===== config.mk =====
export PLATFORM = asap7
export DESIGN_NAME = seq_shift_add_mult
export DESIGN_NICKNAME = d
export VERILOG_FILES = /design/src/rtl/mult_pkg.sv /design/src/rtl/ripple_add.sv /design/src/rtl/seq_shift_add_mult.sv
export SDC_FILE = /design/constraint.sdc
export NUM_CORES = 1
export LEC_CHECK = 0
export ABC_AREA = 1
export BUFFER_PORTS_ARGS = -buffer_cell BUFx2_ASAP7_75t_R
export CAP_MARGIN = 20
export CORE_ASPECT_RATIO = 1.5
export CORE_MARGIN = 1
export CORE_UTILIZATION = 60
export CORNER = WC
export CTS_CLUSTER_SIZE = 28
export DETAILED_ROUTE_END_ITERATION = 16
export PLACE_DENSITY = 0.84
export SLEW_MARGIN = 40
export SYNTH_ARGS = -nofsm -noshare
export SYNTH_HDL_FRONTEND = slang
export SYNTH_HIERARCHICAL = 1
export SYNTH_MINIMUM_KEEP_SIZE = 0
export SYNTH_SLANG_ARGS = --single-unit
export TNS_END_PERCENT = 50

===== constraint.sdc =====
# times in ps, capacitances in fF
create_clock -name clk -period 1465 [get_ports clk]
set_input_delay 439.5 -clock clk [delete_from_list [all_inputs] [get_ports clk]]
set_output_delay 439.5 -clock clk [all_outputs]
set_load 2 [all_outputs]

===== src/rtl/mult_pkg.sv =====
// Shared types for the sequential shift-and-add multiplier.
// Holds the FSM state encoding and the supported width limit.
package mult_pkg;

  localparam int MULT_MAX_WIDTH = 32;

  typedef enum logic [1:0] {
    IDLE = 2'd0,
    BUSY = 2'd1,
    DONE = 2'd2
  } mult_state_e;

endpackage


===== src/rtl/ripple_add.sv =====
// WIDTH-bit ripple-carry adder with carry out, carry in tied to zero.
// Used once per iteration to fold the multiplicand into the high half.
module ripple_add
  import mult_pkg::*;
#(
  parameter int WIDTH = 8
) (
  input  logic [WIDTH-1:0] a,
  input  logic [WIDTH-1:0] b,
  output logic [WIDTH-1:0] sum,
  output logic             cout
);

  logic [WIDTH:0] c;

  assign c[0] = 1'b0;

  for (genvar i = 0; i < WIDTH; i++) begin : g_fa
    assign sum[i]   = a[i] ^ b[i] ^ c[i];
    assign c[i+1]   = (a[i] & b[i]) | (c[i] & (a[i] ^ b[i]));
  end

  assign cout = c[WIDTH];

endmodule


===== src/rtl/seq_shift_add_mult.sv =====
// Sequential shift-and-add multiplier, one iteration per operand bit.
// Define MULT_SIGNED_EN for two's complement operands and product.
module seq_shift_add_mult
  import mult_pkg::*;
#(
  parameter int WIDTH = 8,
  parameter int CNT_W = $clog2(WIDTH + 1)
) (
  input  logic               clk,
  input  logic               rst,
  input  logic               in_valid,
  output logic               in_ready,
  input  logic [WIDTH-1:0]   a,
  input  logic [WIDTH-1:0]   b,
  output logic               out_valid,
  input  logic               out_ready,
  output logic [2*WIDTH-1:0] p,
  output logic               busy
);

  mult_state_e        state_q;
  logic [WIDTH-1:0]   mcand_q;
  logic [2*WIDTH-1:0] prod_q;
  logic [2*WIDTH-1:0] prod_nxt;
  logic [2*WIDTH-1:0] p_q;
  logic [2*WIDTH-1:0] result;
  logic [CNT_W-1:0]   cnt_q;
  logic [WIDTH-1:0]   addend;
  logic [WIDTH-1:0]   sum;
  logic               cout;
  logic [WIDTH-1:0]   a_mag;
  logic [WIDTH-1:0]   b_mag;
  logic               last;

  assign addend = prod_q[0] ? mcand_q : '0;

  ripple_add #(
    .WIDTH (WIDTH)
  ) u_add (
    .a    (prod_q[2*WIDTH-1:WIDTH]),
    .b    (addend),
    .sum  (sum),
    .cout (cout)
  );

  // Carry lands in the top bit so the shifted product never overflows.
  assign prod_nxt = {cout, sum, prod_q[WIDTH-1:1]};
  assign last     = (cnt_q == CNT_W'(WIDTH - 1));

`ifdef MULT_SIGNED_EN
  logic neg_q;

  // -2^(W-1) negates to itself, which reads correctly as an unsigned magnitude.
  assign a_mag  = a[WIDTH-1] ? -a : a;
  assign b_mag  = b[WIDTH-1] ? -b : b;
  assign result = neg_q ? -prod_nxt : prod_nxt;

  always_ff @(posedge clk or posedge rst) begin
    if (rst) begin
      neg_q <= 1'b0;
    end else if (state_q == IDLE && in_valid) begin
      neg_q <= a[WIDTH-1] ^ b[WIDTH-1];
    end
  end
`else
  assign a_mag  = a;
  assign b_mag  = b;
  assign result = prod_nxt;
`endif

  always_ff @(posedge clk or posedge rst) begin
    if (rst) begin
      state_q <= IDLE;
      mcand_q <= '0;
      prod_q  <= '0;
      cnt_q   <= '0;
      p_q     <= '0;
    end else begin
      unique case (state_q)
        IDLE: begin
          if (in_valid) begin
            mcand_q <= a_mag;
            prod_q  <= {{WIDTH{1'b0}}, b_mag};
            cnt_q   <= '0;
            state_q <= BUSY;
          end
        end
        BUSY: begin
          prod_q <= prod_nxt;
          cnt_q  <= cnt_q + CNT_W'(1);
          if (last) begin
            p_q     <= result;
            state_q <= DONE;
          end
        end
        DONE: begin
          if (out_ready) begin
            state_q <= IDLE;
          end
        end
        default: state_q <= IDLE;
      endcase
    end
  end

  assign in_ready  = (state_q == IDLE);
  assign busy      = (state_q == BUSY);
  assign out_valid = (state_q == DONE);
  assign p         = p_q;

endmodule


==> results of run 1 <==
placed cells by master (no fill, tap or decap):
| cell type | n |
|---|---|
| AND3x1 | 1 |
| OA21x2 | 1 |
| XOR2x2 | 1 |
| INVx4 | 2 |
| NOR2x1 | 27 |
| INVx2 | 4 |
| NAND2x1 | 25 |
| NAND2x2 | 14 |
| BUFx2 | 45 |
| INVx1 | 48 |
| DFFASRHQNx1 | 46 |
| AO21x1 | 2 |
| OAI21x1 | 26 |
| BUFx3 | 5 |
| XOR2x1 | 1 |
| AO22x2 | 9 |
| TIEHIx1 | 46 |
| OR3x1 | 1 |
| BUFx6f | 4 |
| NAND3x1 | 16 |
| INVx3 | 1 |
| AND2x2 | 10 |
| NOR2x2 | 1 |
| AOI21x1 | 10 |
| FAx1 | 7 |
sequential cells by signal, indices dropped and copies added, names as in the netlist:
register	cells
prod_q	16
mcand_q	8
cnt_q	4
state_q	2
p	16
metrics by stage:
step,total power [mW],setup slack [ps],utilization,hold slack [ps]
finish,0.161,630,0.730,80.8
global route,0.168,617,0.730,85.3
CTS,0.161,630,0.725,82.0
detailed placement,0.148,685,0.715,84.4
global placement,0.145,700,0.706,83.7
floorplan,0.137,756,-,80.8
cell type report:
cell class              instances  area (um^2)  area share
clock buffers                   5        0.365     0.00787
clock inverters                 3        0.248     0.00535
inverters                      52         2.33      0.0503
multi-input cells             152         17.9       0.386
flip-flops and latches         46         17.4       0.376
well taps                      72         2.10      0.0453
tie cells                      46         2.01      0.0434
repair buffers                 49         3.94      0.0850
per-layer routing:
metal,vias to the layer above,part of all wire,GRT usage
M7,-,0,0
M6,0,0,0
M5,0,0.041,0.0281
M4,27,0.076,0.0221
M3,107,0.56,0.170
M2,1311,0.32,0.143
M1,914,-,-
report_power, final:
group          switching (mW)  total (mW)  internal [mW]
combinational          0.0540      0.0912         0.0370
clock                 0.00961      0.0132        0.00361
sequential            0.00918      0.0563         0.0471
total                  0.0728       0.161         0.0877
kinds of logic after synthesis:
kind of cell             count (synthesis)  share of synthesized area
other                                    1                    0.00112
flip-flops                              46                      0.445
XOR/XNOR                                 2                    0.00856
buffers and inverters                   65                     0.0968
AND/OR/NAND/NOR                         95                      0.264
adder cells (fa/ha/maj)                  7                     0.0365
AO/OA/AOI/OAI                           48                      0.148
worst paths after layout:
path	start	slack, ps	to	cells past startpoint
max in group asynchronous	rst	949	prod_q[8]	3
max reg2reg	prod_q[0]	682	p[14]	18
min	mcand_q[5]	81	mcand_q[5]	1
min reg2reg	mcand_q[5]	81	mcand_q[5]	1
min in group asynchronous	rst	368	p[0]	2
max	state_q[1]	630	busy	3
==> key figures, run 1 <==
Run status
  • Status: complete, no violations

Routing
  • M3 Routed Length: 322 um
  • Vias: 2,359
  • M2 wire length: 188 um
  • 1st-iter DRT viols: 63
  • Router iterations before antenna repair: 2
  • Drc violations: 0
  • WL M4: 44 um
  • Drt wl/cell: 1.36 um
  • Final wirelength: 579 um
  • Number of vias per cell: 5.55
  • Routed Antenna Nets: 0

Worst hold path
  • Class of the worst hold path: reg -> reg

Critical path
  • Worst setup path category: reg -> out
  • Startpoint types: flop
  • Worst EP arrival: 395 ps
  • CP max stage cell: DFFASRHQNx1
  • CP endpoint kind: primary output
  • WP data required: 1026 ps
  • Bufs and invs on worst path: 2
  • Critical path's top delay family: flip-flops
  • Critical Path Fanout Max: 12
  • Worst-path cell chain: NAND2x2, INVx2, BUFx2
  • CP max stage delay: 145 ps

Floorplanning
  • Top Ports: 39
  • Chip width: 8.60 um
  • Die Span Y: 11.9 um
  • Initial core utilization: 0.617
  • Core Rows: 36
  • Die area: 102 um^2
  • Core Area: 63.5 um^2

Timing
  • RSZ-0062 raised after global routing: false
  • Slew @ Worst Pin: 168 ps
  • Min Tclk post-route: 835 ps
  • F_max: 1200 MHz
  • Final setup TNS: 0 ps
  • Final Skew: 9.30 ps
  • Max-Slew Margin vs Limit: 0.476
  • Final hold vios: 0
  • Tcrit/Tclk final: 0.570
  • Max Slew Vio Count: 0
  • Final setup viols: 0

Final layout
  • Share of cells above drive strength 1: 0.275
  • ANT cells: 0
  • Nets@finish: 379
  • Syn-to-layout area delta: 18.3%
  • Fillers: 355
  • Post-route cell area: 46.3 um^2
  • Fin cells: 425

Yosys
  • Largest cells by area after synthesis: DFFASRHQNx1 45%, OAI21x1 7.7%, NAND3x1 6.6%
  • Synth Flop Type: DFFASRHQNx1
  • Cell taking the most area after synthesis: DFFASRHQNx1
  • Most common cell in the synthesized netlist: INVx1
  • Post-synthesis sequential area ratio: 0.445
  • Cells after Synth: 264
  • Synth cell types: 25
  • Mapped Area: 39.2 um^2
  • Synthesis-stage register bit count: 46
  • Top cell type's share of synthesized area: 0.445
  • Synth warn: 33
  • Post-synth top cells: 49 x INVx1, 46 x DFFASRHQNx1, 27 x NOR2x1, 26 x OAI21x1, 25 x NAND2x1
  • Synth async-reset ratio: 1.00
  • Mapped Avg Cell Area: 0.148 um^2

Clocking
  • # resized after CTS: 0
  • Root Buffer Master: BUFx2
  • Post-CTS Setup Inserts: 0
  • Clock transition at path regs: 67 ps
  • CTS H-tree depth: 2
  • CTS buffer count: 5
  • # hold bufs at CTS: 0
  • Worst skew pair latency: 84 ps
  • Total clock sinks: 46
  • Maximum root-to-sink buffer count: 2
  • TritonCTS clock tree: done

Placed design
  • DP Area: 45.4 um^2
  • Buffers on Ports: 38
  • Final HPWL from detailed placement: 452 um
  • Routability Congestion: 0.498
  • Dpl cells: 415

GRT
  • Vias in the first global route: 2,277
  • Largest net degree at the start of global routing: 30
  • GRT overflow: 0
  • First-pass GRT wire length: 992 um
  • GRT Util Overall: 0.0748

Job
  • Max cap viols: 0

Power
  • Max IR drop VDD: 0.867 mV
  • PD cells: 3470 nW/um^2
  • Pleak: 397 nW
Note: power is estimated with default switching activity, not from simulation.
==> inputs of run 2 (changes only) <==
CORE_UTILIZATION = 53   (was 60)
PLACE_DENSITY = 0.78   (was 0.84)
clock period = 680 ps   (was 1465 ps; I/O delays follow)
==> run 2 against run 1 <==
Compared with the run above:
- the run now ends with negative setup slack unresolved
- global-route usage is 0.31 points lower
- die area rose by 10%
- sequential share of layout area decreased by 0.71 points
- critical path depth is 15 higher
- final area rose by 1.9%
- via count is 0.13% higher
- wire length is 0.69% higher
- flip-flop and latch count did not move
- sequential power is 110% higher
- register-to-register slack got worse by 700 ps
- hold slack better by 2.4 ps
- critical path type is now reg -> reg
==> key figures, run 2 (synthesized netlist as in run 1, its figures left out) <==
GRT
  • First-pass GRT wire length: 1010 um
  • Vias in the first global route: 2,254
  • Largest net degree at the start of global routing: 30
  • GRT Util Overall: 0.0717
  • GRT overflow: 0

Final layout
  • Share of cells above drive strength 1: 0.288
  • Post-route cell area: 47.2 um^2
  • Most frequent cells in the layout: 49 x BUFx2, 48 x INVx1, 46 x DFFASRHQNx1, 46 x TIEHIx1
  • Most common cell after layout, fill and taps aside: BUFx2
  • Syn-to-layout area delta: 20.5%
  • Nets@finish: 386
  • ANT cells: 0

Timing
  • Max-Slew Margin vs Limit: 0.468
  • Final Skew: 8.33 ps
  • Final hold vios: 0
  • Final worst-path setup slack: -21.7 ps
  • Min Tclk post-route: 702 ps
  • RSZ-0062 raised after global routing: true
  • Final setup viols: 2
  • F_max: 1430 MHz
  • Tcrit/Tclk final: 1.03
  • Slew @ Worst Pin: 170 ps
  • Max Slew Vio Count: 0
  • WHS: 83.1 ps
  • Final setup TNS: -40.5 ps

Floorplanning
  • Die area: 113 um^2
  • Die Span Y: 12.5 um
  • Core Area: 71.5 um^2
  • Chip width: 9.02 um
  • Core Rows: 38
  • Top Ports: 39
  • Initial core utilization: 0.548

Routing
  • Routed Antenna Nets: 0
  • Final wirelength: 583 um
  • 1st-iter DRT viols: 27
  • Drc violations: 0
  • Vias: 2,362
  • WL M4: 45 um
  • Router iterations before antenna repair: 3
  • Drt wl/cell: 1.34 um
  • Number of vias per cell: 5.44
  • M3 Routed Length: 305 um
  • M2 wire length: 202 um

Clocking
  • Worst skew pair latency: 83 ps
  • CTS H-tree depth: 2
  • Maximum root-to-sink buffer count: 2
  • CTS buffer count: 5
  • Clock transition at path regs: 56 ps
  • # hold bufs at CTS: 0
  • Root Buffer Master: BUFx2
  • TritonCTS clock tree: done
  • Total clock sinks: 46

Critical path
  • CP endpoint kind: flop
  • Worst setup path category: reg -> reg
  • Worst EP arrival: 756 ps
  • Capture point of the worst reg-to-reg path: p[14]
  • Reg2Reg Depth: 18
  • Reg-to-Reg Start: prod_q[0]
  • Critical Path Fanout Max: 4
  • WP data required: 735 ps
  • Startpoint types: flop
  • Setup slack, reg-to-reg: -22 ps

Placed design
  • Buffers on Ports: 38
  • Routability Congestion: 0.505
  • DP Area: 46.3 um^2
  • Final HPWL from detailed placement: 461 um

Worst hold path
  • Class of the worst hold path: reg -> reg
  • Cell depth of the worst hold path: 1
  • Worst Hold Launch: mcand_q[3]
  • WHS Endpoint: mcand_q[3]

Power
  • Max IR drop VDD: 2.16 mV
  • PD cells: 7490 nW/um^2
  • Pleak: 417 nW
  • Overall power: 354 uW

Run status
  • Failing checks: negative setup slack
  • Status: complete, but fails checks

Job
  • Max cap viols: 0
## run 2: worst max path at each step
stage          startpoint     to  slack [ps]  cells after the start
3_5_place_dp    prod_q[0]  p[14]         -27                     18
3_3_place_gp    prod_q[0]  p[14]         -12                     18
6_report        prod_q[0]  p[14]         -22                     18
4_1_cts         prod_q[0]  p[14]         -27                     18
5_1_grt         prod_q[0]  p[14]         -65                     18
2_1_floorplan   prod_q[0]  p[14]          -3                     19
## run 2: layout make-up
| class | count | area (um^2) |
|---|---|---|
| clock buffer | 6 | 0.539 |
| fill | 399 | 24.2 |
| inverter | 52 | 2.33 |
| multi-input combinational | 152 | 18.0 |
| sequential | 46 | 17.4 |
| tap | 76 | 2.22 |
| tie | 46 | 2.01 |
| timing repair buffer | 56 | 4.67 |
## run 2: per-stage QoR
step | worst slack, ps | utilization | cells
after floorplan | -3.27 | - | 309
after global placement | -12.3 | 0.634 | 418
after detailed placement | -27.4 | 0.647 | 425
after CTS | -27.1 | 0.657 | 432
after global routing | -64.7 | 0.661 | 434
final | -21.7 | 0.661 | 434
## run 2: layer usage
layer | share of wire | track usage | vias to the layer above
M4 | 0.077 | 0.0255 | 28
M5 | 0.051 | 0.0298 | 0
M1 | - | - | 927
M6 | 0 | 0 | 0
M7 | 0 | 0 | -
M3 | 0.52 | 0.146 | 105
M2 | 0.35 | 0.152 | 1302
## run 2: what timing repair did
item / 4_1_cts / 5_1_grt
endpoints found under the setup margin: 2 / 5
setup buffers: 1 / 0
hold endpoints to repair: 0 / 0
gates resized for setup: 1 / 0
pin swaps: 2 / 2
## run 2: critical path, cell delays in order (launching register included)
cell and delay (ps):
DFFASRHQNx1 123, NOR2x2 29, AND2x4 33, FAx1 29, INVx1 27, FAx1 33
INVx1 26, FAx1 33, INVx1 26, FAx1 33, INVx1 26, FAx1 35
INVx1 28, FAx1 34, INVx1 27, FAx1 62, INVx1 29, NAND3x1 20
NAND2x1 20
## run 2: power by group
part / leakage, nW / switching (mW) / internal, mW
Sequential: 103 / 0.0186 / 0.101
Clock: 8.02 / 0.0182 / 0.00979
Combinational: 306 / 0.119 / 0.0864
Total: 417 / 0.156 / 0.198
==> inputs of run 3 (changes only) <==
--- a/config.mk
+++ b/config.mk
@@ -8,6 +8,5 @@
 export ABC_AREA = 1
-export BUFFER_PORTS_ARGS = -buffer_cell BUFx2_ASAP7_75t_R
+export BUFFER_PORTS_ARGS = -buffer_cell BUFx3_ASAP7_75t_R
 export CAP_MARGIN = 20
 export CORE_ASPECT_RATIO = 1.5
-export CORE_MARGIN = 1
 export CORE_UTILIZATION = 53
==> constraint.sdc (replaced) <==
# times in ps, capacitances in fF
create_clock -name clk -period 680 [get_ports clk]
set_input_delay 102 -clock clk [delete_from_list [all_inputs] [get_ports clk]]
set_output_delay 102 -clock clk [all_outputs]
set_load 2 [all_outputs]
==> run 3 against run 2 <==
Compared with the run above:
- the run still ends with negative setup slack unresolved
- count of clock-buffer cells in the layout grew 1
- clock skew grew 1.2 ps
- total power grew 5.1%
- wire length shrank 0.86%
- maximum frequency shrank 0.20%
- first-iteration DRC count grew 15%
- die area is the same
- global-route usage is essentially flat
- critical path type unchanged
- largest power group unchanged
==> key figures, run 3 (synthesized netlist as in run 1, its figures left out) <==
Run status
  • Status: complete, but fails checks
  • Failing checks: negative setup slack

Final layout
  • Nets@finish: 390
  • ANT cells: 0
  • Most frequent cells in the layout: 48 x INVx1, 46 x DFFASRHQNx1, 46 x TIEHIx1
  • Fin cells: 440
  • Most common cell after layout, fill and taps aside: INVx1
  • Syn-to-layout area delta: 23.9%
  • Final core utilization: 0.679
  • Post-route cell area: 48.6 um^2
  • Share of cells above drive strength 1: 0.299
  • Area of the multi-input gates: 18.0 um^2
  • Fillers: 374
  • Sequential cell area: 17.4 um^2

Critical path
  • Critical Path Fanout Max: 4
  • Reg2Reg Depth: 18
  • CP max stage delay: 126 ps
  • Worst EP arrival: 758 ps
  • Worst-path cell chain: NOR2x2, AND2x4, FAx1, INVx1, FAx1, INVx1, FAx1, INVx1, FAx1, INVx1, FAx1, INVx1, FAx1, INVx1, FAx1, INVx1, NAND3x1, NAND2x1
  • Setup slack, reg-to-reg: -23 ps
  • Startpoint types: flop
  • CP endpoint kind: flop
  • WP data required: 734 ps
  • CP max stage cell: DFFASRHQNx1
  • Worst setup path category: reg -> reg

Timing
  • WHS: 33.8 ps
  • Min Tclk post-route: 703 ps
  • Slew @ Worst Pin: 159 ps
  • Final setup viols: 2
  • Tcrit/Tclk final: 1.03
  • Final Skew: 9.53 ps
  • F_max: 1420 MHz
  • Final hold vios: 0
  • Max Slew Vio Count: 0
  • Max-Slew Margin vs Limit: 0.504
  • Final worst-path setup slack: -23.1 ps
  • RSZ-0062 raised after global routing: true

Clocking
  • Worst skew pair latency: 84 ps
  • TritonCTS clock tree: done
  • CTS buffer count: 5
  • Total clock sinks: 46
  • Root Buffer Master: BUFx2
  • Maximum root-to-sink buffer count: 2
  • Clock transition at path regs: 63 ps
  • CTS H-tree depth: 2

GRT
  • Largest net degree at the start of global routing: 25
  • Vias in the first global route: 2,324
  • First-pass GRT wire length: 1030 um
  • GRT Util Overall: 0.0715
  • GRT overflow: 0

Placed design
  • Final HPWL from detailed placement: 461 um
  • Routability Congestion: 0.512
  • DP Area: 46.8 um^2
  • Buffers on Ports: 38
  • Dpl cells: 425

Routing
  • M3 Routed Length: 312 um
  • Drt wl/cell: 1.31 um
  • Routed Antenna Nets: 0
  • Number of vias per cell: 5.41
  • Drc violations: 0
  • WL M4: 48 um
  • 1st-iter DRT viols: 31
  • M2 wire length: 191 um
  • Final wirelength: 578 um
  • Router iterations before antenna repair: 3
  • Vias: 2,381

Floorplanning
  • Die area: 113 um^2
  • Chip width: 9.02 um
  • Core Area: 71.5 um^2
  • Top Ports: 39
  • Core Rows: 38
  • Initial core utilization: 0.548
  • Die Span Y: 12.5 um

Power
  • Max IR drop VDD: 2.12 mV
  • PD cells: 7660 nW/um^2
  • Pleak: 454 nW

Worst hold path
  • Cell depth of the worst hold path: 3
  • Class of the worst hold path: in -> reg

Job
  • Max cap viols: 0
[run 3: cell types whose count changed in the layout (fill, tap and decap cells not counted)]
| cell | delta |
|---|---|
| BUFx2 | -35 |
| BUFx3 | +36 |
| BUFx6f | +3 |
| BUFx10 | +1 |
| INVx4 | +1 |
[run 3: per-stage QoR]
step | TNS (ps) | total power, mW | setup slack [ps]
after floorplan | -3.27 | 0.296 | -3.27
after global routing | -173 | 0.389 | -70.7
after CTS | -55.2 | 0.367 | -32.0
after detailed placement | -50.8 | 0.331 | -29.1
after global placement | -21.2 | 0.320 | -13.7
final | -43.8 | 0.372 | -23.1
[run 3: final timing paths]
path / from / endpoint
worst max-delay path: prod_q[0] / p[14]
worst min-delay path: a[4] / mcand_q[4]
worst max register to register: prod_q[0] / p[14]
worst min register to register: mcand_q[4] / mcand_q[4]
max in group asynchronous: rst / p[11]
min in group asynchronous: rst / p[0]
[run 3: where the power goes]
part | internal (mW) | total (mW) | switching (mW)
Combinational | 0.0955 | 0.217 | 0.121
Clock | 0.0153 | 0.0349 | 0.0196
Sequential | 0.101 | 0.120 | 0.0186
[run 3: what timing repair did]
action,4_1_cts,5_1_grt
setup endpoints to repair,3,5
resized for setup,1,0
pin swaps,3,1
gates cloned,0,0
hold buffers,0,0
setup buffers,1,1
[run 3: cell type report]
class / instances / area share
clock buffer: 7 / 0.0153
clock inverter: 1 / 0.00180
inverter: 52 / 0.0480
multi-input combinational: 152 / 0.371
sequential: 46 / 0.359
tap: 76 / 0.0456
tie: 46 / 0.0414
timing repair buffer: 60 / 0.117
[run 3: per-layer routing]
metal	share of wire	up-vias	GRT usage
M4	0.083	25	0.0255
M1	-	937	-
M6	0	0	0
M2	0.33	1315	0.146
M3	0.54	104	0.153
M7	0	-	0
M5	0.045	0	0.0264
[run 3: worst max-delay path: cells and delay by family (launching register included)]
kind,cells,cell delay [ps]
adders and majority gates,7,256
buffers and inverters,7,191
DFF,1,126
and+or+nand+nor,4,100
